This design was run with a modified .lib file in place of the original IHP SG13G2 PDK's. Gate delays, capacitances and power were changed (see the excerpt below), so these are not the results of the original IHP SG13G2. The PDK's .lef, .gds and wire RC files are unchanged.

## src/rtl/mMaskKron_package.sv

```systemverilog
// Shared word layout for heap-resident Bool quadtrees: node word, pointer,
// tag values and child field positions.
package mMaskKron_package;

    localparam int PTR_W  = 16;
    localparam int WORD_W = 67;

    typedef logic [WORD_W-1:0] QTree_Bool_t;
    typedef logic [PTR_W-1:0]  Pointer_QTree_Bool_t;

    typedef enum logic [1:0] {
        TAG_QVAL   = 2'd0,
        TAG_QNONE  = 2'd1,
        TAG_QNODE  = 2'd2,
        TAG_QERROR = 2'd3
    } qtreeTag_t;

    localparam int TAG_LSB    = 1;
    localparam int CHILD1_LSB = 3;
    localparam int CHILD2_LSB = 19;
    localparam int CHILD3_LSB = 35;
    localparam int CHILD4_LSB = 51;

    // Replacement leaf for subtrees that cannot be walked: tag only, payload zero.
    localparam QTree_Bool_t QERROR_WORD = {64'd0, TAG_QERROR, 1'b0};

    typedef enum logic [2:0] {
        ST_IDLE,
        ST_FETCH,
        ST_WAIT,
        ST_EMIT,
        ST_NEXT
    } serState_t;

    function automatic qtreeTag_t wordTag(input QTree_Bool_t w);
        return qtreeTag_t'(w[TAG_LSB +: 2]);
    endfunction

    // kIdx is the zero-based child number (child k is kIdx = k-1).
    function automatic Pointer_QTree_Bool_t childPtr(input QTree_Bool_t w, input logic [1:0] kIdx);
        case (kIdx)
            2'd0:    return w[CHILD1_LSB +: PTR_W];
            2'd1:    return w[CHILD2_LSB +: PTR_W];
            2'd2:    return w[CHILD3_LSB +: PTR_W];
            default: return w[CHILD4_LSB +: PTR_W];
        endcase
    endfunction

endpackage

```

## src/rtl/qtree_ser_stack.sv

```systemverilog
// LIFO of QNode ancestors, each with a count of children already visited.
module qtree_ser_stack
    import mMaskKron_package::*;
#(
    parameter int STACK_DEPTH = 16
) (
    input  logic                               clk,
    input  logic                               reset,
    input  logic                               push,
    input  logic [66:0]                        pushWord,
    input  logic                               pop,
    input  logic                               incTop,
    output logic [66:0]                        topWord,
    output logic [2:0]                         topCnt,
    output logic [$clog2(STACK_DEPTH + 1)-1:0] level,
    output logic                               full,
    output logic                               empty
);

    localparam int PW = $clog2(STACK_DEPTH + 1);
    localparam int IW = (STACK_DEPTH > 1) ? $clog2(STACK_DEPTH) : 1;

    logic [66:0]   wordMem [STACK_DEPTH];
    logic [2:0]    cntMem  [STACK_DEPTH];
    logic [PW-1:0] sp;
    logic [IW-1:0] topIdx;
    logic [IW-1:0] pushIdx;

    assign topIdx  = IW'(sp - PW'(1));
    assign pushIdx = IW'(sp);
    assign full    = (sp == PW'(STACK_DEPTH));
    assign empty   = (sp == '0);
    assign level   = sp;
    assign topWord = wordMem[topIdx];
    assign topCnt  = cntMem[topIdx];

    // The pointer saturates at both ends rather than wrapping.
    always_ff @(posedge clk or posedge reset) begin
        if (reset) begin
            sp <= '0;
        end else if (push && !full) begin
            sp <= sp + PW'(1);
        end else if (pop && !empty) begin
            sp <= sp - PW'(1);
        end
    end

    always_ff @(posedge clk) begin
        if (push && !full) begin
            wordMem[pushIdx] <= pushWord;
            cntMem[pushIdx]  <= 3'd0;
        end else if (incTop && !empty) begin
            cntMem[topIdx] <= cntMem[topIdx] + 3'd1;
        end
    end

endmodule

```

## src/rtl/qtree_bool_serializer.sv

```systemverilog
// Walks a Bool quadtree held in a heap and streams its node words in postorder
// (children 4..1, then the node), one heap read outstanding at a time.
module qtree_bool_serializer
    import mMaskKron_package::*;
#(
    parameter int STACK_DEPTH = 16
) (
    input  logic        clk,
    input  logic        reset,
    input  logic [15:0] root_d,
    output logic        root_r,
    output logic [14:0] heap_rd_addr,
    output logic        heap_rd_valid,
    input  logic        heap_rd_ready,
    input  logic [66:0] heap_rsp_data,
    input  logic        heap_rsp_valid,
    output logic [66:0] o_QTree_Bool_tdata,
    output logic        o_QTree_Bool_tlast,
    output logic        o_QTree_Bool_tvalid,
    input  logic        o_QTree_Bool_tready,
    output logic        busy,
    output logic        error
);

    localparam int PW = $clog2(STACK_DEPTH + 1);

    serState_t           state;
    logic                stkPush;
    logic                stkPop;
    logic                stkInc;
    logic                stkFull;
    logic                stkEmpty;
    logic [66:0]         stkTopWord;
    logic [2:0]          stkTopCnt;
    logic [PW-1:0]       stkLevel;
    logic                rspIsNode;
    logic                childrenLeft;
    Pointer_QTree_Bool_t nextChild;

    assign rspIsNode    = (wordTag(heap_rsp_data) == TAG_QNODE);
    assign childrenLeft = (stkTopCnt < 3'd4);
    // Visit count 0..3 selects child 4..1.
    assign nextChild    = childPtr(stkTopWord, ~stkTopCnt[1:0]);

    assign stkPush = (state == ST_WAIT) && heap_rsp_valid && rspIsNode && !stkFull;
    assign stkInc  = (state == ST_NEXT) && childrenLeft;
    assign stkPop  = (state == ST_NEXT) && !childrenLeft;

    qtree_ser_stack #(
        .STACK_DEPTH(STACK_DEPTH)
    ) ancestors (
        .clk      (clk),
        .reset    (reset),
        .push     (stkPush),
        .pushWord (heap_rsp_data),
        .pop      (stkPop),
        .incTop   (stkInc),
        .topWord  (stkTopWord),
        .topCnt   (stkTopCnt),
        .level    (stkLevel),
        .full     (stkFull),
        .empty    (stkEmpty)
    );

    always_ff @(posedge clk or posedge reset) begin
        if (reset) begin
            state               <= ST_IDLE;
            root_r              <= 1'b1;
            heap_rd_addr        <= '0;
            heap_rd_valid       <= 1'b0;
            o_QTree_Bool_tdata  <= '0;
            o_QTree_Bool_tlast  <= 1'b0;
            o_QTree_Bool_tvalid <= 1'b0;
            busy                <= 1'b0;
            error               <= 1'b0;
        end else begin
            case (state)
                ST_IDLE: begin
                    if (root_d[0]) begin
                        heap_rd_addr  <= root_d[15:1];
                        heap_rd_valid <= 1'b1;
                        root_r        <= 1'b0;
                        busy          <= 1'b1;
                        state         <= ST_FETCH;
                    end
                end
                ST_FETCH: begin
                    if (heap_rd_ready) begin
                        heap_rd_valid <= 1'b0;
                        state         <= ST_WAIT;
                    end
                end
                // A QNode that finds the stack full is emitted as an error leaf.
                ST_WAIT: begin
                    if (heap_rsp_valid) begin
                        if (rspIsNode && !stkFull) begin
                            state <= ST_NEXT;
                        end else begin
                            if (rspIsNode) begin
                                error              <= 1'b1;
                                o_QTree_Bool_tdata <= QERROR_WORD;
                            end else begin
                                o_QTree_Bool_tdata <= heap_rsp_data;
                            end
                            o_QTree_Bool_tlast  <= stkEmpty;
                            o_QTree_Bool_tvalid <= 1'b1;
                            state               <= ST_EMIT;
                        end
                    end
                end
                ST_NEXT: begin
                    if (childrenLeft) begin
                        if (nextChild[0]) begin
                            heap_rd_addr  <= nextChild[15:1];
                            heap_rd_valid <= 1'b1;
                            state         <= ST_FETCH;
                        end else begin
                            error               <= 1'b1;
                            o_QTree_Bool_tdata  <= QERROR_WORD;
                            o_QTree_Bool_tlast  <= 1'b0;
                            o_QTree_Bool_tvalid <= 1'b1;
                            state               <= ST_EMIT;
                        end
                    end else begin
                        o_QTree_Bool_tdata  <= stkTopWord;
                        o_QTree_Bool_tlast  <= (stkLevel == PW'(1));
                        o_QTree_Bool_tvalid <= 1'b1;
                        state               <= ST_EMIT;
                    end
                end
                ST_EMIT: begin
                    if (o_QTree_Bool_tready) begin
                        o_QTree_Bool_tvalid <= 1'b0;
                        o_QTree_Bool_tlast  <= 1'b0;
                        if (stkEmpty) begin
                            root_r <= 1'b1;
                            busy   <= 1'b0;
                            state  <= ST_IDLE;
                        end else begin
                            state <= ST_NEXT;
                        end
                    end
                end
                default: begin
                    heap_rd_valid       <= 1'b0;
                    o_QTree_Bool_tvalid <= 1'b0;
                    root_r              <= 1'b1;
                    busy                <= 1'b0;
                    state               <= ST_IDLE;
                end
            endcase
        end
    end

endmodule

```

## config.mk

```make
export PLATFORM = ihp-sg13g2
export DESIGN_NAME = qtree_bool_serializer
export DESIGN_NICKNAME = d
export VERILOG_FILES = /design/src/rtl/mMaskKron_package.sv /design/src/rtl/qtree_ser_stack.sv /design/src/rtl/qtree_bool_serializer.sv
export SDC_FILE = /design/constraint.sdc
export NUM_CORES = 1
export LEC_CHECK = 0
export BUFFER_PORTS_ARGS = -buffer_cell sg13g2_buf_2
export CAP_MARGIN = 10
export CORE_AREA = 25 25 439 442
export CTS_BUF_LIST = sg13g2_buf_16
export CTS_CLUSTER_DIAMETER = 200
export DETAILED_ROUTE_END_ITERATION = 6
export DIE_AREA = 0 0 464 467
export HOLD_SLACK_MARGIN = 0.02
export LIB_FILES = /design/modified/sg13g2_stdcell_typ_1p20V_25C.lib
export PLACE_DENSITY = 0.82
export SYNTH_ARGS = -nofsm -noshare
export SYNTH_HDL_FRONTEND = slang
export SYNTH_SLANG_ARGS = --single-unit
```

## constraint.sdc

```tcl
create_clock -name clk -period 3.8 [get_ports clk]
set_clock_uncertainty 0.05 [all_clocks]
set_input_delay 0.38 -clock clk [delete_from_list [all_inputs] [get_ports clk]]
set_output_delay 0.38 -clock clk [all_outputs]
set_load 0.03 [all_outputs]
```

## ihp-sg13g2_excerpts/config.mk

```make
# Some lines of ihp-sg13g2/config.mk
# A value set with ?= is a default, which the design's own settings replace.
export DONT_USE_CELLS += \
sg13g2_lgcp_1 \
sg13g2_sighold \
sg13g2_slgcp_1 \
sg13g2_dfrbp_2
export IO_PLACER_V ?= Metal2
export IO_PLACER_H ?= Metal3
export MIN_ROUTING_LAYER    ?= Metal2
export MAX_ROUTING_LAYER    ?= Metal5
```

## ihp-sg13g2_excerpts/tech.lef

```lef
# Some lines of ihp-sg13g2/lef/sg13g2_tech.lef
LAYER Metal2
  TYPE ROUTING ;
  DIRECTION VERTICAL ;
  PITCH 0.48 ;
  WIDTH 0.20 ;
END Metal2
LAYER Metal3
  TYPE ROUTING ;
  DIRECTION HORIZONTAL ;
  PITCH 0.42 ;
  WIDTH 0.20 ;
END Metal3
LAYER Metal4
  TYPE ROUTING ;
  DIRECTION VERTICAL ;
  PITCH 0.48 ;
  WIDTH 0.20 ;
END Metal4
LAYER Metal5
  TYPE ROUTING ;
  DIRECTION HORIZONTAL ;
  PITCH 0.42 ;
  WIDTH 0.20 ;
END Metal5
# Some lines of ihp-sg13g2/lef/sg13g2_stdcell.lef
SITE CoreSite
  CLASS CORE ;
  SIZE 0.48 BY 3.78 ;
END CoreSite
```

## ihp-sg13g2_excerpts/setRC.tcl

```tcl
# Some lines of ihp-sg13g2/setRC.tcl
# Resistance in kohm and capacitance in pF, per um of wire. Final timing uses extracted values instead.
set_layer_rc -layer Metal2 -resistance 2.53519E-03 -capacitance 1.69121E-04
set_layer_rc -layer Metal3 -resistance 1.54329E-03 -capacitance 1.82832E-04
set_layer_rc -layer Metal4 -resistance 6.31424E-04 -capacitance 1.66454E-04
set_layer_rc -layer Metal5 -resistance 6.84051E-04 -capacitance 8.57431E-05
set_wire_rc -signal -resistance 2.07259E-03 -capacitance 1.73072E-04
set_wire_rc -clock -resistance 2.48603E-03 -capacitance 1.44812E-04
```

## ihp-sg13g2_excerpts/modified/cells.lib

```liberty
/* modified .lib: these are not the original PDK's values */
/* An excerpt, not the whole library; the values are the modified ones that the flow read. It holds,
   for a selection of cell families, the type with the most total area after synthesis of the first
   run. It also covers part of the worst setup path after layout of the first run. Some of that
   path's arcs have their delay table, with only the index points near the path's slews and loads.
   Of an arc's conditions, only those that set its delay on the path are kept. The other tables are
   samples, cut to their first index points. Other cells, attributes and tables are omitted. */
/* /design/modified/sg13g2_stdcell_typ_1p20V_25C.lib (modified) */
library (sg13g2_stdcell_typ_1p20V_25C) {
  delay_model : table_lookup;
  capacitive_load_unit (1,pf);
  leakage_power_unit : "1pW";
  time_unit : "1ns";
  voltage_unit : "1V";
  nom_voltage : 1.2;
  power_lut_template (POWER_7x7ds1) {
    variable_1 : input_transition_time;
    variable_2 : total_output_net_capacitance;
  }
  lu_table_template (TIMING_DELAY_7x7ds1) {
    variable_1 : input_net_transition;
    variable_2 : total_output_net_capacitance;
  }
  power_lut_template (passive_POWER_7x1ds1) {
    variable_1 : input_transition_time;
  }
  cell (sg13g2_a22oi_1) {
    area : 10.8486;
    cell_leakage_power : 106.926;
    pin (Y) {
      direction : "output";
      function : "!((A1*A2)+(B1*B2))";
      timing () {
        related_pin : "A1";
        timing_sense : negative_unate;
        timing_type : combinational;
        cell_rise (TIMING_DELAY_7x7ds1) {
          index_1 ("0.0186, 0.0966, 0.174");
          index_2 ("0.001, 0.0234");
          values ( \
            "0.0859797, 0.295025", \
            "0.130425, 0.347981", \
            "0.156854, 0.392061" \
          );
        }
      }
    }
    pin (A1) {
      direction : "input";
      capacitance : 0.0026691;
      rise_capacitance : 0.00264929;
      fall_capacitance : 0.00268892;
    }
    pin (A2) {
      direction : "input";
      capacitance : 0.00266229;
      rise_capacitance : 0.00270647;
      fall_capacitance : 0.00261812;
    }
    pin (B1) {
      direction : "input";
      capacitance : 0.00261257;
      rise_capacitance : 0.00273054;
      fall_capacitance : 0.0024946;
    }
    pin (B2) {
      direction : "input";
      capacitance : 0.00259324;
      rise_capacitance : 0.00264776;
      fall_capacitance : 0.00253872;
    }
  }
  cell (sg13g2_and2_1) {
    area : 9.072;
    cell_leakage_power : 143.114;
    pin (X) {
      direction : "output";
      function : "(A*B)";
      timing () {
        related_pin : "B";
        timing_sense : positive_unate;
        timing_type : combinational;
        cell_rise (TIMING_DELAY_7x7ds1) {
          index_1 ("0.174, 0.3294, 0.6408");
          index_2 ("0.001, 0.0234");
          values ( \
            "0.203948, 0.321525", \
            "0.254418, 0.376186", \
            "0.323526, 0.458137" \
          );
        }
      }
    }
    pin (A) {
      direction : "input";
      capacitance : 0.00244086;
      rise_capacitance : 0.0024426;
      fall_capacitance : 0.00243911;
    }
    pin (B) {
      direction : "input";
      capacitance : 0.00243468;
      rise_capacitance : 0.00248592;
      fall_capacitance : 0.00238343;
    }
  }
  cell (sg13g2_buf_1) {
    area : 7.2576;
    pin (X) {
      direction : "output";
      function : "A";
      timing () {
        related_pin : "A";
        timing_sense : positive_unate;
        timing_type : combinational;
        cell_rise (TIMING_DELAY_7x7ds1) {
          index_1 ("0.0186, 0.0966, 0.174, 0.3294");
          index_2 ("0.001, 0.0234, 0.039, 0.0648, 0.108");
          values ( \
            "0.0467188, 0.108396, 0.149358, 0.21697, 0.329911", \
            "0.0779958, 0.140274, 0.181302, 0.248809, 0.361923", \
            "0.0975607, 0.160532, 0.201482, 0.269102, 0.382065", \
            "0.124934, 0.190542, 0.231415, 0.298729, 0.411559" \
          );
        }
      }
    }
    pin (A) {
      direction : "input";
      capacitance : 0.00221812;
      rise_capacitance : 0.00224688;
      fall_capacitance : 0.00218937;
    }
  }
  cell (sg13g2_buf_4) {
    area : 14.5152;
    cell_leakage_power : 435.187;
    pin (X) {
      direction : "output";
      function : "A";
      internal_power () {
        related_pin : "A";
        rise_power (POWER_7x7ds1) {
          index_1 ("0.0186, 0.0966, 0.174");
          index_2 ("0.001, 0.0936");
          values ( \
            "0.024217, 0.0266078", \
            "0.0238622, 0.0255296", \
            "0.0242348, 0.0251886" \
          );
        }
      }
    }
    pin (A) {
      direction : "input";
      capacitance : 0.00362811;
      rise_capacitance : 0.00378202;
      fall_capacitance : 0.00347421;
    }
  }
  cell (sg13g2_dfrbpq_1) {
    area : 48.9888;
    cell_leakage_power : 689.197;
    pin (Q) {
      direction : "output";
      function : "IQ";
      timing () {
        related_pin : "CLK";
        timing_sense : non_unate;
        timing_type : rising_edge;
        cell_rise (TIMING_DELAY_7x7ds1) {
          index_1 ("0.0186, 0.0966");
          index_2 ("0.039, 0.0648");
          values ( \
            "0.410552, 0.52195", \
            "0.469858, 0.580701" \
          );
        }
      }
    }
    pin (CLK) {
      direction : "input";
      capacitance : 0.00238192;
      rise_capacitance : 0.00255364;
      fall_capacitance : 0.00218159;
      internal_power () {
        rise_power (passive_POWER_7x1ds1) {
          index_1 ("0.0186, 0.0966");
          values ( \
            "0.0110468, 0.0106605" \
          );
        }
      }
    }
    pin (D) {
      direction : "input";
      capacitance : 0.00122087;
      rise_capacitance : 0.0012122;
      fall_capacitance : 0.00122956;
    }
    pin (RESET_B) {
      direction : "input";
      capacitance : 0.00437453;
      rise_capacitance : 0.00438307;
      fall_capacitance : 0.00436741;
    }
    ff (IQ,IQN) {
      clear : "RESET_B'";
      clocked_on : "CLK";
      next_state : "D";
    }
  }
  cell (sg13g2_inv_1) {
    area : 5.4432;
    cell_leakage_power : 75.6038;
    pin (Y) {
      direction : "output";
      function : "!(A)";
      timing () {
        related_pin : "A";
        timing_sense : negative_unate;
        timing_type : combinational;
        cell_rise (TIMING_DELAY_7x7ds1) {
          index_1 ("0.0186, 0.0966");
          index_2 ("0.001, 0.0234");
          values ( \
            "0.0294075, 0.121403", \
            "0.0569618, 0.182152" \
          );
        }
      }
    }
    pin (A) {
      direction : "input";
      capacitance : 0.00235131;
      rise_capacitance : 0.00239374;
      fall_capacitance : 0.00230888;
    }
  }
  cell (sg13g2_mux2_1) {
    area : 18.144;
    cell_leakage_power : 310.387;
    pin (X) {
      direction : "output";
      function : "(!S*A0)+(S*A1)";
      internal_power () {
        related_pin : "S";
        rise_power (POWER_7x7ds1) {
          index_1 ("0.0186, 0.0966, 0.174");
          index_2 ("0.001, 0.0234, 0.039");
          values ( \
            "0.0124352, 0.0129566, 0.0129943", \
            "0.01231, 0.012805, 0.012885", \
            "0.0122673, 0.0126653, 0.0127497" \
          );
        }
      }
    }
    pin (A0) {
      direction : "input";
      capacitance : 0.00244688;
      rise_capacitance : 0.00248425;
      fall_capacitance : 0.00240951;
    }
    pin (A1) {
      direction : "input";
      capacitance : 0.00253846;
      rise_capacitance : 0.00257567;
      fall_capacitance : 0.00250124;
    }
    pin (S) {
      direction : "input";
      capacitance : 0.00444427;
      rise_capacitance : 0.004485;
      fall_capacitance : 0.00440355;
    }
  }
  cell (sg13g2_mux4_1) {
    area : 38.1024;
    pin (X) {
      direction : "output";
      function : "(A0*(!S0*!S1))+(A1*(S0*!S1))+(A2*(!S0*S1))+(A3*(S0*S1))";
      timing () {
        related_pin : "S0";
        timing_sense : positive_unate;
        timing_type : combinational;
        when : "(!A2 * A3 * S1)";
        cell_rise (TIMING_DELAY_7x7ds1) {
          index_1 ("0.174, 0.3294");
          index_2 ("0.001, 0.0234");
          values ( \
            "0.309481, 0.445639", \
            "0.381023, 0.523728" \
          );
        }
      }
    }
    pin (A0) {
      direction : "input";
      capacitance : 0.00244851;
      rise_capacitance : 0.00248677;
      fall_capacitance : 0.00241025;
    }
    pin (A1) {
      direction : "input";
      capacitance : 0.00242857;
      rise_capacitance : 0.00246448;
      fall_capacitance : 0.00239267;
    }
    pin (A2) {
      direction : "input";
      capacitance : 0.00244732;
      rise_capacitance : 0.00248406;
      fall_capacitance : 0.00241058;
    }
    pin (A3) {
      direction : "input";
      capacitance : 0.00250167;
      rise_capacitance : 0.00253738;
      fall_capacitance : 0.00246595;
    }
    pin (S0) {
      direction : "input";
      capacitance : 0.00725893;
      rise_capacitance : 0.00865098;
      fall_capacitance : 0.00586687;
    }
    pin (S1) {
      direction : "input";
      capacitance : 0.00441588;
      rise_capacitance : 0.0044645;
      fall_capacitance : 0.00436726;
    }
  }
  cell (sg13g2_nand2_1) {
    area : 7.2576;
    cell_leakage_power : 75.5584;
    pin (Y) {
      direction : "output";
      function : "!(A*B)";
      timing () {
        related_pin : "A";
        timing_sense : negative_unate;
        timing_type : combinational;
        cell_fall (TIMING_DELAY_7x7ds1) {
          index_1 ("0.174, 0.3294");
          index_2 ("0.001, 0.0234");
          values ( \
            "0.0611686, 0.187114", \
            "0.0775006, 0.239154" \
          );
        }
      }
    }
    pin (A) {
      direction : "input";
      capacitance : 0.00219331;
      rise_capacitance : 0.00222501;
      fall_capacitance : 0.00216161;
    }
    pin (B) {
      direction : "input";
      capacitance : 0.00226337;
      rise_capacitance : 0.00235298;
      fall_capacitance : 0.00217375;
    }
  }
  cell (sg13g2_nor2_1) {
    area : 7.2576;
    cell_leakage_power : 74.6312;
    pin (Y) {
      direction : "output";
      function : "!(A+B)";
      timing () {
        related_pin : "A";
        timing_sense : negative_unate;
        timing_type : combinational;
        cell_rise (TIMING_DELAY_7x7ds1) {
          index_1 ("0.0186, 0.0966");
          index_2 ("0.001, 0.0234, 0.039");
          values ( \
            "0.0553712, 0.22825, 0.346759", \
            "0.086606, 0.269333, 0.38824" \
          );
        }
      }
    }
    pin (A) {
      direction : "input";
      capacitance : 0.00279743;
      rise_capacitance : 0.00277121;
      fall_capacitance : 0.00282365;
    }
    pin (B) {
      direction : "input";
      capacitance : 0.00268554;
      rise_capacitance : 0.00275335;
      fall_capacitance : 0.00261771;
    }
  }
  cell (sg13g2_o21ai_1) {
    area : 9.072;
    cell_leakage_power : 110.177;
    pin (Y) {
      direction : "output";
      function : "!((A1+A2)*B1)";
      timing () {
        related_pin : "A1";
        timing_sense : negative_unate;
        timing_type : combinational;
        cell_rise (TIMING_DELAY_7x7ds1) {
          index_1 ("0.0186, 0.0966");
          index_2 ("0.001, 0.0234, 0.039");
          values ( \
            "0.0588205, 0.196792, 0.291266", \
            "0.0839065, 0.225308, 0.320031" \
          );
        }
      }
    }
    pin (A1) {
      direction : "input";
      capacitance : 0.00310183;
      rise_capacitance : 0.00318705;
      fall_capacitance : 0.00301661;
    }
    pin (A2) {
      direction : "input";
      capacitance : 0.00307335;
      rise_capacitance : 0.00324534;
      fall_capacitance : 0.00290137;
    }
    pin (B1) {
      direction : "input";
      capacitance : 0.00295286;
      rise_capacitance : 0.00303565;
      fall_capacitance : 0.00287007;
    }
  }
  cell (sg13g2_or2_1) {
    area : 9.072;
    cell_leakage_power : 96.5118;
    pin (X) {
      direction : "output";
      function : "(A+B)";
      timing () {
        related_pin : "A";
        timing_sense : positive_unate;
        timing_type : combinational;
        cell_rise (TIMING_DELAY_7x7ds1) {
          index_1 ("0.0186, 0.0966, 0.174");
          index_2 ("0.001, 0.0234, 0.039");
          values ( \
            "0.052421, 0.113777, 0.15417", \
            "0.0869833, 0.148826, 0.189268", \
            "0.109272, 0.171924, 0.212327" \
          );
        }
      }
    }
    pin (A) {
      direction : "input";
      capacitance : 0.00187625;
      rise_capacitance : 0.00186907;
      fall_capacitance : 0.00188342;
    }
    pin (B) {
      direction : "input";
      capacitance : 0.00174581;
      rise_capacitance : 0.00178521;
      fall_capacitance : 0.00170641;
    }
  }
  cell (sg13g2_tiehi) {
    area : 7.2576;
    cell_leakage_power : 72.5826;
    pin (L_HI) {
      direction : "output";
      function : "1";
    }
  }
  cell (sg13g2_xnor2_1) {
    area : 14.5152;
    cell_leakage_power : 188.924;
    pin (Y) {
      direction : "output";
      function : "!(A^B)";
      timing () {
        related_pin : "A";
        timing_sense : non_unate;
        timing_type : combinational;
        cell_rise (TIMING_DELAY_7x7ds1) {
          index_1 ("0.0186, 0.0966");
          index_2 ("0.001, 0.0234");
          values ( \
            "0.0538521, 0.184551", \
            "0.0811184, 0.216397" \
          );
        }
      }
    }
    pin (A) {
      direction : "input";
      capacitance : 0.00528448;
      rise_capacitance : 0.00531568;
      fall_capacitance : 0.00525328;
    }
    pin (B) {
      direction : "input";
      capacitance : 0.00478301;
      rise_capacitance : 0.00480303;
      fall_capacitance : 0.00476299;
    }
  }
}
```

(results with the modified .lib)
# --- The excerpt's cells in the synthesized netlist of the first run ---
synth_cells_by_type:
  columns: ["cell", "count", "total_area_um2"]
  rows:
  - ["dfrbpq_1", 1216, 59570.4]
  - ["mux2_1", 1251, 22698.1]
  - ["mux4_1", 302, 11506.9]
  - ["buf_4", 93, 1349.9]
  - ["buf_1", 177, 1284.6]
  - ["a22oi_1", 72, 781.1]
  - ["nand2_1", 81, 587.9]
  - ["o21ai_1", 52, 471.7]
  - ["inv_1", 74, 402.8]
  - ["nor2_1", 55, 399.2]
  - ["or2_1", 19, 172.4]
  - ["xnor2_1", 8, 116.1]
  - ["and2_1", 9, 81.6]
  - ["tiehi", 1, 7.3]
  - ["other types (21)", 340, 4207.6]
  - ["all cells", 3750, 103637.6]

# --- Worst setup path after layout of the first run, arc by arc ---
# Loads are pin plus wire capacitance. Wire resistance can move a delay away from a plain table lookup.
layout_path_start:
  path_kind: "reg2reg"
  launch_clk_at_ns: 0.3858
layout_path_arcs:
  columns: ["cell", "arc", "edges", "wire_delay_in_ns", "in_slew_ns", "fanout", "output_load_pF", "arc_delay_ns", "out_arrival_ns"]
  rows:
  - ["dfrbpq_1", "CLK to Q", "rise to rise", 0.0000, 0.0224, 7, 0.0473, 0.4489, 0.8346]
  - ["buf_2", "A to X", "rise to rise", 0.0007, 0.3041, 8, 0.0869, 0.2606, 1.0959]
  - ["buf_1", "A to X", "rise to rise", 0.0021, 0.1721, 6, 0.0518, 0.2342, 1.3322]
  - ["mux4_1", "S0 to X", "rise to rise", 0.0004, 0.2028, 1, 0.0088, 0.3702, 1.7028]
  - ["mux4_1", "A2 to X", "rise to rise", 0.0001, 0.0956, 3, 0.0093, 0.3399, 2.0428]
  - ["buf_1", "A to X", "rise to rise", 0.0001, 0.1009, 5, 0.0232, 0.1406, 2.1835]
  - ["buf_1", "A to X", "rise to rise", 0.0002, 0.0951, 8, 0.0851, 0.2981, 2.4818]
  - ["buf_1", "A to X", "rise to rise", 0.0046, 0.3276, 8, 0.0578, 0.2794, 2.7657]
  - ["and2_1", "B to X", "rise to rise", 0.0006, 0.2260, 6, 0.0228, 0.3364, 3.1027]
  - ["buf_1", "A to X", "rise to rise", 0.0001, 0.1728, 5, 0.0524, 0.2353, 3.3381]
  - ["nand2_1", "A to Y", "rise to fall", 0.0015, 0.2054, 1, 0.0208, 0.1818, 3.5214]
  - ["nand2_1", "A to Y", "fall to rise", 0.0005, 0.1539, 1, 0.0042, 0.0614, 3.5834]
  - ["mux2_1", "A0 to X", "rise to rise", 0.0000, 0.0479, 1, 0.0037, 0.1639, 3.7473]
layout_path_end:
  arrival_ns: 3.7473
  t_required_ns: 3.9376
  slack_ns: 0.1902

(results with the modified .lib)
==> results of run 1 <==
==> logic make-up (layout without fill, tap and decap cells) <==
family          count (synthesis)  after routing  share of synthesized area [%]
flops                        1216           1216                           57.5
xor+xnor                        9              9                          0.126
mux                          1553           1553                           33.0
other cells                     1           1120                        0.00700
buf+inv                       511           1040                           5.18
compound gates                200            200                           2.06
simple gates                  260            260                           2.15
==> registers in the layout, summed over array words and instances, names as in the netlist <==
| signal | count |
|---|---|
| ancestors.wordMem | 1072 |
| o_QTree_Bool_tdata | 67 |
| ancestors.cntMem | 48 |
| heap_rd_addr | 15 |
| ancestors.level | 5 |
| state | 3 |
| busy | 1 |
| error | 1 |
| heap_rd_valid | 1 |
| o_QTree_Bool_tlast | 1 |
| o_QTree_Bool_tvalid | 1 |
| root_r | 1 |
==> cell usage after synthesis, types with 3 or more instances <==
cell type and n:
inv_2 4, nand3_1 11, or2_1 19, nor2b_1 21, nand3b_1 5, o21ai_1 52, buf_16 5, inv_1 74
a21oi_1 39, nor2_1 55, xnor2_1 8, buf_4 93, buf_8 44, nand2_2 3, a21o_1 6, buf_2 114
nand2_1 81, nand2b_1 13, mux2_1 1251, nor2_2 8, and2_1 9, nor4_1 3, or3_1 13, a221oi_1 28
mux4_1 302, dfrbpq_1 1216, a21oi_2 3, nor3_1 15, buf_1 177, a22oi_1 72
==> worst max-delay path: stages (launching register included) <==
cell      delay (ns)
dfrbpq_1        0.45
buf_2           0.26
buf_1           0.23
mux4_1          0.37
mux4_1          0.34
buf_1           0.14
buf_1           0.30
buf_1           0.28
and2_1          0.34
buf_1           0.24
nand2_1         0.18
nand2_1         0.06
mux2_1          0.16
==> metal layers <==
| layer | wire, um | vias to the layer above | global-route usage (%) |
|---|---|---|---|
| Metal3 | 99300 | 656 | 21.1 |
| Metal1 | - | 17100 | - |
| Metal4 | 4810 | 49 | 0.158 |
| Metal2 | 107000 | 16500 | 28.8 |
| Metal5 | 2150 | - | 0.447 |
==> worst max path at each step <==
stage,end,slack [ns],cells after the start
detailed placement,o_QTree_Bool_tdata[46],0.05,11
CTS,o_QTree_Bool_tdata[7],0.03,11
finish,heap_rd_addr[6],0.19,12
global placement,o_QTree_Bool_tdata[61],0.16,11
floorplan,ancestors.level[0],0.83,1
global route,ancestors.wordMem[5][6],0.06,12
==> repair_timing <==
item	4_1_cts	5_1_grt
setup buffers	0	2
gates resized for setup	0	1
endpoints found under the setup margin	0	62
==> power by group <==
group / switching, mW / total, mW / internal [mW]
Combinational: 4.04 / 11.9 / 7.85
Sequential: 0.878 / 21.5 / 20.6
Clock: 3.74 / 14.5 / 10.8
==> layout make-up <==
cell class | instances | area [sq um]
multi-input cells | 2022 | 38700
repair buffers | 753 | 6080
clock buffers | 209 | 9480
inverters | 78 | 432
flip-flops and latches | 1216 | 59600
tie cells | 1120 | 8130
fillers | 6428 | 47900
==> metrics.md, run 1 <==
| Metric | Value |
|---|---|
| Status | `finished with violations` |
| Violations in the final reports | `fanout limit` |
| Type of the worst setup path | `flop to flop` |
| Number of buffers created by CTS | `201` |
| Worst relative slew slack | `66.3%` |
| Share of final-layout standard cells stronger than drive strength 1 | `9.04%` |
| Most common cell after layout, fill and taps aside | `mux2_1` |
| Share of the clock period used by the worst path | `95.0%` |
| Post-placement worst setup slack | `0.0451 ns` |
| Achievable frequency | `277 MHz` |
| Max Root-Sink Buffers | `4` |
| LEAKAGE | `4990 nW` |
| Count of placed standard cells including taps | `5187` |
| Proportion of netlist area held by the largest area contributor | `57.5%` |
| I/O pins | `176` |
| Core box area | `170000 sq um` |
| Initial antenna violation count | `0` |
| Worst Path Max Fanout | `8` |
| Wire length of the first global-routing pass | `309 mm` |
| Startpoint of the most critical hold path | `heap_rsp_data[20]` |
| Number of flip-flops and latches in the synthesized netlist | `1216` |
| Yosys warns | `1` |
| Drc violations | `0` |
| Num tapcells | `0` |
| Via Count | `34300` |
| Synthesis-to-finish area growth | `18.1%` |
| Final ANT Viol Nets | `0` |
| Vias per inst | `6.36` |
| Hold/Removal Path Class | `input pin to flop` |
| Post-Place Cell Area | `113000 sq um` |
| Die outline area | `217000 sq um` |
| Transition time at the pin with the least slew margin | `0.846 ns` |
| Port Buffer Count | `175` |
| Endpoints failing hold | `0` |
| Cell at the root of the clock tree | `buf_16` |
| Crit path arrival time | `3.75 ns` |
| Setup repair after global routing missed its margin | `no` |
| Final setup fails | `0` |
| FP Rows | `109` |
| Mapped cell area | `104000 sq um` |
| Final period demand of the worst path | `3.61 ns` |
| Least setup slack across all paths after layout | `0.190 ns` |
| Global route overflow | `0` |
| Avg Cell Area, Syn | `27.6 sq um` |
| Clock net sink count | `1216` |
| Reg-to-reg setup timing slack | `0.19 ns` |
| Pwr per Cell Area | `392 nW/um^2` |
| Per-cell routed wire length | `39.5 um` |
| Number of cell instances on the worst register-to-register path | `12` |
| Latest clock arrival within the worst-skew pair | `0.39 ns` |
| Die width | `464 um` |
| Half-perimeter wire length after detailed placement | `158 mm` |
| Worst hold path depth | `2` |
| Main area contributors after synthesis | `dfrbpq_1, mux2_1, mux4_1` |
| Starting utilization of the core area | `60.9%` |
| Worst Setup Start Kind | `flop` |
| Routed wire length | `213 mm` |
| Dominant synthesized flop cell | `dfrbpq_1` |
| Portion of the post-synthesis area used by sequential elements | `57.5%` |
| Setup total negative slack | `0 ns` |
| Post-synthesis cell count | `3750` |
| Number of global-route vias before repair | `37200` |
| Post-Route Hold Slack | `0.249 ns` |
| Number of library cell types mapped by synthesis | `35` |
| WP data required | `3.94 ns` |
| Worst supply voltage drop on vdd | `6.92 mV` |
| Core utilization of the finished layout | `71.9%` |
| Post-CTS clock slew at the launch and capture registers of the worst setup and hold paths | `0.02 ns` |
| GP Congestion | `0.547` |
| Fin. max-slew vios | `0` |
| Max H-tree Level | `5` |
| First drt pass iteration count | `6` |
| Pin count of the biggest net entering global routing | `17` |
| Setup crit start | `ancestors.level[1]` |
| Diodes inserted | `0` |
| Worst-case hold path end point | `ancestors.wordMem[6][20]` |
| Clock tree from TritonCTS | `done` |
| Violation count after the first detailed-route iteration | `1758` |
| Number of max-fanout violations in the final report | `1` |
| Final #Nets | `5480` |
| Number of buffers added to fix hold violations after cts | `0` |
| FF-to-FF End | `heap_rd_addr[6]` |
| Cell Count, Final, Fillers Out | `5398` |
| Die Y | `467 um` |
| Kind of end point of the critical path | `flop` |
| Overall Global Routing Usage | `12.5%` |
| FF-to-FF Start | `ancestors.level[1]` |
| Max-cap violations | `0` |
| Commonest non-fill, non-tap cells in the layout | `mux2_1, dfrbpq_1, tiehi` |
| Overall power after layout | `47.9 mW` |
| Synth area leader | `dfrbpq_1` |
| Total non-filler cell area in the finished layout | `122000 sq um` |
No activity file was read; power rests on OpenSTA's default activity.
==> run 2, diff against run 1 <==
--- a/config.mk
+++ b/config.mk
@@ -7,14 +7,14 @@
 export LEC_CHECK = 0
 export BUFFER_PORTS_ARGS = -buffer_cell sg13g2_buf_2
 export CAP_MARGIN = 10
-export CORE_AREA = 25 25 439 442
+export CORE_AREA = 25 25 426 429
 export CTS_BUF_LIST = sg13g2_buf_16
 export CTS_CLUSTER_DIAMETER = 200
 export DETAILED_ROUTE_END_ITERATION = 6
-export DIE_AREA = 0 0 464 467
+export DIE_AREA = 0 0 451 454
 export HOLD_SLACK_MARGIN = 0.02
 export LIB_FILES = /design/modified/sg13g2_stdcell_typ_1p20V_25C.lib
-export PLACE_DENSITY = 0.82
+export PLACE_DENSITY = 0.86
 export SYNTH_ARGS = -nofsm -noshare
 export SYNTH_HDL_FRONTEND = slang
 export SYNTH_SLANG_ARGS = --single-unit
==> constraint.sdc (replaced) <==
create_clock -name clk -period 4.7 [get_ports clk]
set_clock_uncertainty 0.05 [all_clocks]
set_input_delay 0.47 -clock clk [delete_from_list [all_inputs] [get_ports clk]]
set_output_delay 0.47 -clock clk [all_outputs]
set_load 0.03 [all_outputs]
(results with the modified .lib)
==> metrics.md, run 2 (synthesis results as in run 1) <==
| Metric | Value |
|---|---|
| Status | `finished with violations` |
| Violations in the final reports | `fanout limit` |
| Port Buffer Count | `175 (unchanged)` |
| Pin count of the biggest net entering global routing | `17 (unchanged)` |
| Half-perimeter wire length after detailed placement | `156 mm (-1.4%)` |
| Latest clock arrival within the worst-skew pair | `0.39 ns (about the same)` |
| Per-cell routed wire length | `40.4 um (+2.4%)` |
| Pwr per Cell Area | `318 nW/um^2 (-19%)` |
| Number of filler instances in the final layout | `5479 (-15%)` |
| Number of buffers created by CTS | `201 (unchanged)` |
| Total non-filler cell area in the finished layout | `122000 sq um (-0.36%)` |
| I/O pins | `176 (unchanged)` |
| Fin. max-slew vios | `0 (unchanged)` |
| Wire length of the first global-routing pass | `314 mm (+1.7%)` |
| Endpoints failing hold | `0 (unchanged)` |
| Post-Place Cell Area | `112000 sq um (-0.40%)` |
| Max Root-Sink Buffers | `4 (unchanged)` |
| GP Congestion | `0.553 (+1.1%)` |
| Core box area | `160000 sq um (-5.8%)` |
| Via Count | `35200 (+2.5%)` |
| Crit path arrival time | `4.23 ns (+0.48 ns)` |
| Commonest non-fill, non-tap cells in the layout | `mux2_1, dfrbpq_1, tiehi` |
| Cell Count, Final, Fillers Out | `5356 (-0.78%)` |
| Drc violations | `0 (unchanged)` |
| Vias per inst | `6.57 (+3.3%)` |
| Core utilization of the finished layout | `76.0% (+4.1 points)` |
| Die Y | `454 um (-2.8%)` |
| Top reg by flops | `ancestors.wordMem` |
| First drt pass iteration count | `5 (-1)` |
| Routed wire length | `217 mm (+1.6%)` |
| Num tapcells | `0 (unchanged)` |
| Die outline area | `205000 sq um (-5.5%)` |
| Cell at the root of the clock tree | `buf_16` |
| Max H-tree Level | `5 (unchanged)` |
| Final ANT Viol Nets | `0 (unchanged)` |
| Starting utilization of the core area | `64.6% (+3.7 points)` |
| Share of final-layout standard cells stronger than drive strength 1 | `8.36% (-0.68 points)` |
| Setup total negative slack | `0 ns (unchanged)` |
| Kind of end point of the critical path | `flop` |
| Number of buffers added to fix hold violations after cts | `0 (unchanged)` |
| Diodes inserted | `0 (unchanged)` |
| Post-Route Hold Slack | `0.331 ns (+0.0814 ns)` |
| Initial antenna violation count | `0 (unchanged)` |
| Worst supply voltage drop on vdd | `4.13 mV (-40%)` |
| Die width | `451 um (-2.8%)` |
| Biggest registers after layout | `ancestors.wordMem: 1072 flops, o_QTree_Bool_tdata: 67 flops, ancestors.cntMem: 48 flops` |
| Worst relative slew slack | `58.4% (-7.8 points)` |
| Hold/Removal Path Class | `input pin to flop` |
| Max FFs per register | `1072 (unchanged)` |
| Worst Setup Start Kind | `flop` |
| Clock net sink count | `1216 (unchanged)` |
| Share of the clock period used by the worst path | `87.2% (-7.8 points)` |
| WP data required | `4.83 ns (+0.89 ns)` |
| Global route overflow | `0 (unchanged)` |
| Max-cap violations | `0 (unchanged)` |
| Post-CTS clock slew at the launch and capture registers of the worst setup and hold paths | `0.02 ns (about the same)` |
| Count of placed standard cells including taps | `5144 (-0.83%)` |
| Number of global-route vias before repair | `37300 (+0.075%)` |
| Final setup fails | `0 (unchanged)` |
| Setup repair after global routing missed its margin | `no` |
| Overall Global Routing Usage | `13.4% (+0.88 points)` |
| Worst Path Max Fanout | `8 (unchanged)` |
| Transition time at the pin with the least slew margin | `1.04 ns (+0.197 ns)` |
| Final period demand of the worst path | `4.10 ns (+0.490 ns)` |
| Most common cell after layout, fill and taps aside | `mux2_1` |
| Synthesis-to-finish area growth | `17.7%` |
| Achievable frequency | `244 MHz (-12%)` |
| FP Rows | `106 (-2.8%)` |
| Clock tree from TritonCTS | `done` |
| LEAKAGE | `4290 nW (-14%)` |
| Final #Nets | `5438 (-0.77%)` |
| Number of max-fanout violations in the final report | `1 (unchanged)` |
| Violation count after the first detailed-route iteration | `2181 (+24%)` |
| Type of the worst setup path | `flop to flop` |
==> run 2: area by class of cell <==
cell class	count	area [sq um]	share of cell area, %
flip-flops and latches	1216	59600	48.8
clock buffers	209	9480	7.77
multi-input cells	2022	38700	31.7
repair buffers	711	5640	4.62
inverters	78	432	0.354
tie cells	1120	8130	6.67
==> run 2: final timing paths <==
kind	startpoint	to	slack (ns)	cells past startpoint
max in group asynchronous	reset	o_QTree_Bool_tdata[6]	2.97	5
min	heap_rsp_data[25]	ancestors.wordMem[5][25]	0.33	2
min in group asynchronous	reset	o_QTree_Bool_tdata[55]	0.83	2
max	ancestors.level[0]	ancestors.wordMem[10][14]	0.60	13
min reg2reg	ancestors.wordMem[2][2]	ancestors.wordMem[2][2]	0.35	1
max reg2reg	ancestors.level[0]	ancestors.wordMem[10][14]	0.60	13
==> run 2: through the flow <==
| stage | setup slack [ns] | power (mW) |
|---|---|---|
| floorplan | 1.64 | 25.2 |
| global placement | 0.429 | 26.7 |
| detailed placement | 0.251 | 26.9 |
| CTS | 0.182 | 38.6 |
| global route | 0.305 | 39.6 |
| finish | 0.601 | 38.8 |
==> run 2: critical path, cell delays in order, from the launching register on <==
cell and delay [ns]:
dfrbpq_1 0.34, buf_1 0.16, buf_1 0.15, buf_1 0.16, buf_1 0.19, buf_1 0.23
inv_2 0.14, buf_1 0.23, buf_1 0.27, nand3_1 0.19, nor2_1 0.75, buf_4 0.34
buf_1 0.29, mux2_1 0.39
==> run 2: what timing repair did <==
action	CTS	global route
resized for setup	0	0
setup buffers	0	3
endpoints found under the setup margin	0	16
==> run 2: routing by layer <==
layer	GRT usage (%)	wire length [um]	up-vias
Metal5	0.586	2910	-
Metal1	-	-	17100
Metal4	0.514	7990	86
Metal2	31.4	109000	16900
Metal3	21.7	96800	1058
==> run 2: where the power goes <==
| group | internal, mW | total (mW) | switching [mW] |
|---|---|---|---|
| Sequential | 16.7 | 17.4 | 0.735 |
| Clock | 8.73 | 11.8 | 3.04 |
| Combinational | 6.30 | 9.59 | 3.29 |
==> run 3, diff against run 2 <==
--- a/config.mk
+++ b/config.mk
@@ -7,14 +7,16 @@
 export LEC_CHECK = 0
 export BUFFER_PORTS_ARGS = -buffer_cell sg13g2_buf_2
 export CAP_MARGIN = 10
-export CORE_AREA = 25 25 426 429
+export CELL_PAD_IN_SITES_DETAIL_PLACEMENT = 0
+export CELL_PAD_IN_SITES_GLOBAL_PLACEMENT = 1
+export CORE_AREA = 25 25 449 452
 export CTS_BUF_LIST = sg13g2_buf_16
 export CTS_CLUSTER_DIAMETER = 200
 export DETAILED_ROUTE_END_ITERATION = 6
-export DIE_AREA = 0 0 451 454
+export DIE_AREA = 0 0 474 477
 export HOLD_SLACK_MARGIN = 0.02
 export LIB_FILES = /design/modified/sg13g2_stdcell_typ_1p20V_25C.lib
-export PLACE_DENSITY = 0.86
+export PLACE_DENSITY_LB_ADDON = 0.1
 export SYNTH_ARGS = -nofsm -noshare
 export SYNTH_HDL_FRONTEND = slang
 export SYNTH_SLANG_ARGS = --single-unit
==> constraint.sdc (replaced) <==
create_clock -name clk -period 4.7 [get_ports clk]
set_clock_uncertainty 0.05 [all_clocks]
set_input_delay 0.47 -clock clk [delete_from_list [all_inputs] [get_ports clk]]
set_output_delay 0.47 -clock clk [all_outputs]
set_load 0.005 [all_outputs]
(results with the modified .lib)
==> metrics.md, run 3 (synthesis results as in run 1) <==
| Metric | Value |
|---|---|
| Status | `finished with violations` |
| Violations in the final reports | `fanout limit` |
| Count of cells resized by post-cts repair | `0 (unchanged)` |
| Violation count after the first detailed-route iteration | `1590 (-27%)` |
| Half-perimeter wire length after detailed placement | `163 mm (+4.2%)` |
| Share of power burned in the clock network | `30.6% (+0.2 points)` |
| Sequential Power Share | `45.2% (+0.3 points)` |
| FF-to-FF End | `o_QTree_Bool_tdata[56]` |
| Number of buffers added to fix hold violations after cts | `0 (unchanged)` |
| Max FFs per register | `1072 (unchanged)` |
| Final ANT Viol Nets | `0 (unchanged)` |
| Max-cap violations | `0 (unchanged)` |
| Fin. max-slew vios | `0 (unchanged)` |
| Worst Path Max Fanout | `8 (unchanged)` |
| Cell at the root of the clock tree | `buf_16` |
| Routed wire length | `215 mm (-0.71%)` |
| Switching part of the total | `17.4% (-0.78 points)` |
| Net switching power figure | `6.69 mW (-5.2%)` |
| Delay of the slowest cell on the worst path | `0.73 ns (-0.02 ns)` |
| Number of buffers created by CTS | `201 (unchanged)` |
| Die Y | `477 um (+5.1%)` |
| GP Congestion | `0.524 (-5.3%)` |
| Per-cell routed wire length | `40.1 um (-0.84%)` |
| Reg-to-reg setup timing slack | `0.22 ns (-0.38 ns)` |
| CP Buf/Inv Count | `5 (-5)` |
| Initial antenna violation count | `1 (+1)` |
| Worst-case hold path end point | `ancestors.wordMem[6][36]` |
| Clock net sink count | `1216 (unchanged)` |
| Type of the worst setup path | `flop to flop` |
| Total non-filler cell area in the finished layout | `122000 sq um (about the same)` |
| Drc violations | `0 (unchanged)` |
| Achievable frequency | `223 MHz (-8.6%)` |
| Max Root-Sink Buffers | `4 (unchanged)` |
| Post-Place Cell Area | `113000 sq um (about the same)` |
| Commonest non-fill, non-tap cells in the layout | `mux2_1, dfrbpq_1, tiehi` |
| Startpoint of the most critical hold path | `heap_rsp_data[36]` |
| Core utilization of the finished layout | `68.1% (-7.9 points)` |
| Transition time at the pin with the least slew margin | `1.26 ns (+0.212 ns)` |
| Hold/Removal Path Class | `input pin to flop` |
| Share of final-layout standard cells stronger than drive strength 1 | `8.75% (+0.38 points)` |
| Via Count | `33300 (-5.3%)` |
| FP Rows | `112 (+5.7%)` |
| Most common cell after layout, fill and taps aside | `mux2_1` |
| Worst supply voltage drop on vdd | `6.51 mV (+58%)` |
| Worst relative slew slack | `49.9% (-8.5 points)` |
| First drt pass iteration count | `5 (unchanged)` |
| Final #Nets | `5444 (+0.11%)` |
| Post-CTS clock slew at the launch and capture registers of the worst setup and hold paths | `0.02 ns (about the same)` |
| Wire length of the first global-routing pass | `310 mm (-1.3%)` |
| Pwr per Cell Area | `315 nW/um^2 (-1.0%)` |
| Cell chain of the critical path | `buf_1 -> buf_1 -> buf_1 -> mux4_1 -> mux4_1 -> a22oi_1 -> nand3_1 -> a21oi_2 -> buf_2 -> buf_1 -> mux2_1` |
| Die width | `474 um (+5.1%)` |
| Share of the clock period used by the worst path | `95.4% (+8.2 points)` |
| LEAKAGE | `5620 nW (+31%)` |
| Worst hold path depth | `2 (unchanged)` |
| Setup repair after global routing missed its margin | `no` |
| Share of total power in combinational logic | `24.2% (-0.5 points)` |
| I/O pins | `176 (unchanged)` |
| Synthesis-to-finish area growth | `17.7% (about the same)` |
| Global route overflow | `0 (unchanged)` |
| Post-placement worst setup slack | `0.238 ns (-0.0128 ns)` |
| Setup Fix Bufs, Post-CTS | `0 (unchanged)` |
| Overall power after layout | `38.4 mW (-0.97%)` |
| Port Buffer Count | `175 (unchanged)` |
| Die outline area | `226000 sq um (+10%)` |
| Number of max-fanout violations in the final report | `1 (unchanged)` |
| Kind of end point of the critical path | `flop` |
| Vias per inst | `6.21 (-5.5%)` |
| Latest clock arrival within the worst-skew pair | `0.39 ns (about the same)` |
| Clock tree from TritonCTS | `done` |
| Setup total negative slack | `0 ns (unchanged)` |
| WP data required | `4.84 ns (about the same)` |
| Starting utilization of the core area | `57.8% (-6.8 points)` |
| Least setup slack across all paths after layout | `0.216 ns (-0.384 ns)` |
| Final period demand of the worst path | `4.48 ns (+0.384 ns)` |
| Worst Setup Start Kind | `flop` |
| Overall Global Routing Usage | `12.1% (-1.3 points)` |
| FF-to-FF Start | `ancestors.level[1]` |
| Core box area | `179000 sq um (+12%)` |
| Num tapcells | `0 (unchanged)` |
| Slowest cell on the critical path | `a21oi_2` |
| Crit path arrival time | `4.62 ns (+0.39 ns)` |
| Endpoints failing hold | `0 (unchanged)` |
| Worst path most repeated cell | `buf_1` |
| Biggest registers after layout | `ancestors.wordMem: 1072 flops, o_QTree_Bool_tdata: 67 flops, ancestors.cntMem: 48 flops` |
| Dominant delay contributor by cell family on the critical path | `buffers and inverters` |
| Max H-tree Level | `5 (unchanged)` |
| Final setup fails | `0 (unchanged)` |
| Top reg by flops | `ancestors.wordMem` |
| Pin count of the biggest net entering global routing | `17 (unchanged)` |
| Number of global-route vias before repair | `36800 (-1.2%)` |
| Number of cell instances on the worst register-to-register path | `11 (-2)` |
| Cell-internal power | `31.7 mW (about the same)` |
-- run 3: final cells by class --
cell class                      count  area (sq um)
Tie cell                         1120          8130
Multi-Input combinational cell   2022         38700
Antenna cell                        1          5.44
Sequential cell                  1216         59600
Fill cell                        7547         57200
Timing Repair Buffer              717          5710
Clock buffer                      209          9480
Inverter                           78           432
-- run 3: worst max path at each step --
stage	startpoint	end	slack, ns	cells after the start
6_report	ancestors.level[1]	o_QTree_Bool_tdata[56]	0.22	11
5_1_grt	ancestors.level[1]	o_QTree_Bool_tdata[56]	0.02	11
4_1_cts	ancestors.level[1]	o_QTree_Bool_tdata[56]	0.23	11
3_5_place_dp	ancestors.level[1]	o_QTree_Bool_tdata[56]	0.24	11
3_3_place_gp	ancestors.level[1]	o_QTree_Bool_tdata[56]	0.30	11
2_1_floorplan	reset	ancestors.level[0]	1.64	1
-- run 3: power groups by stage --
stage	Sequential (mW)	Clock (mW)	Combinational (mW)
floorplan	17.1	0	7.73
global placement	17.4	0	9.23
detailed placement	17.5	0	9.27
CTS	17.4	11.8	9.30
global route	17.5	12.1	9.73
finish	17.4	11.7	9.28
-- run 3: per-stage QoR --
stage	cells	hold slack (ns)
final	5363	0.334
after CTS	5362	0.241
after detailed placement	5153	0.339
after floorplan	4869	0.314
after global routing	5363	0.223
after global placement	5153	0.331
-- run 3: metal layers --
layer,wire [um],up-vias,global-route usage (%)
Metal1,-,17100,-
Metal2,106000,15700,26.7
Metal3,104000,435,21.5
Metal4,3360,29,0.297
Metal5,996,-,0.183
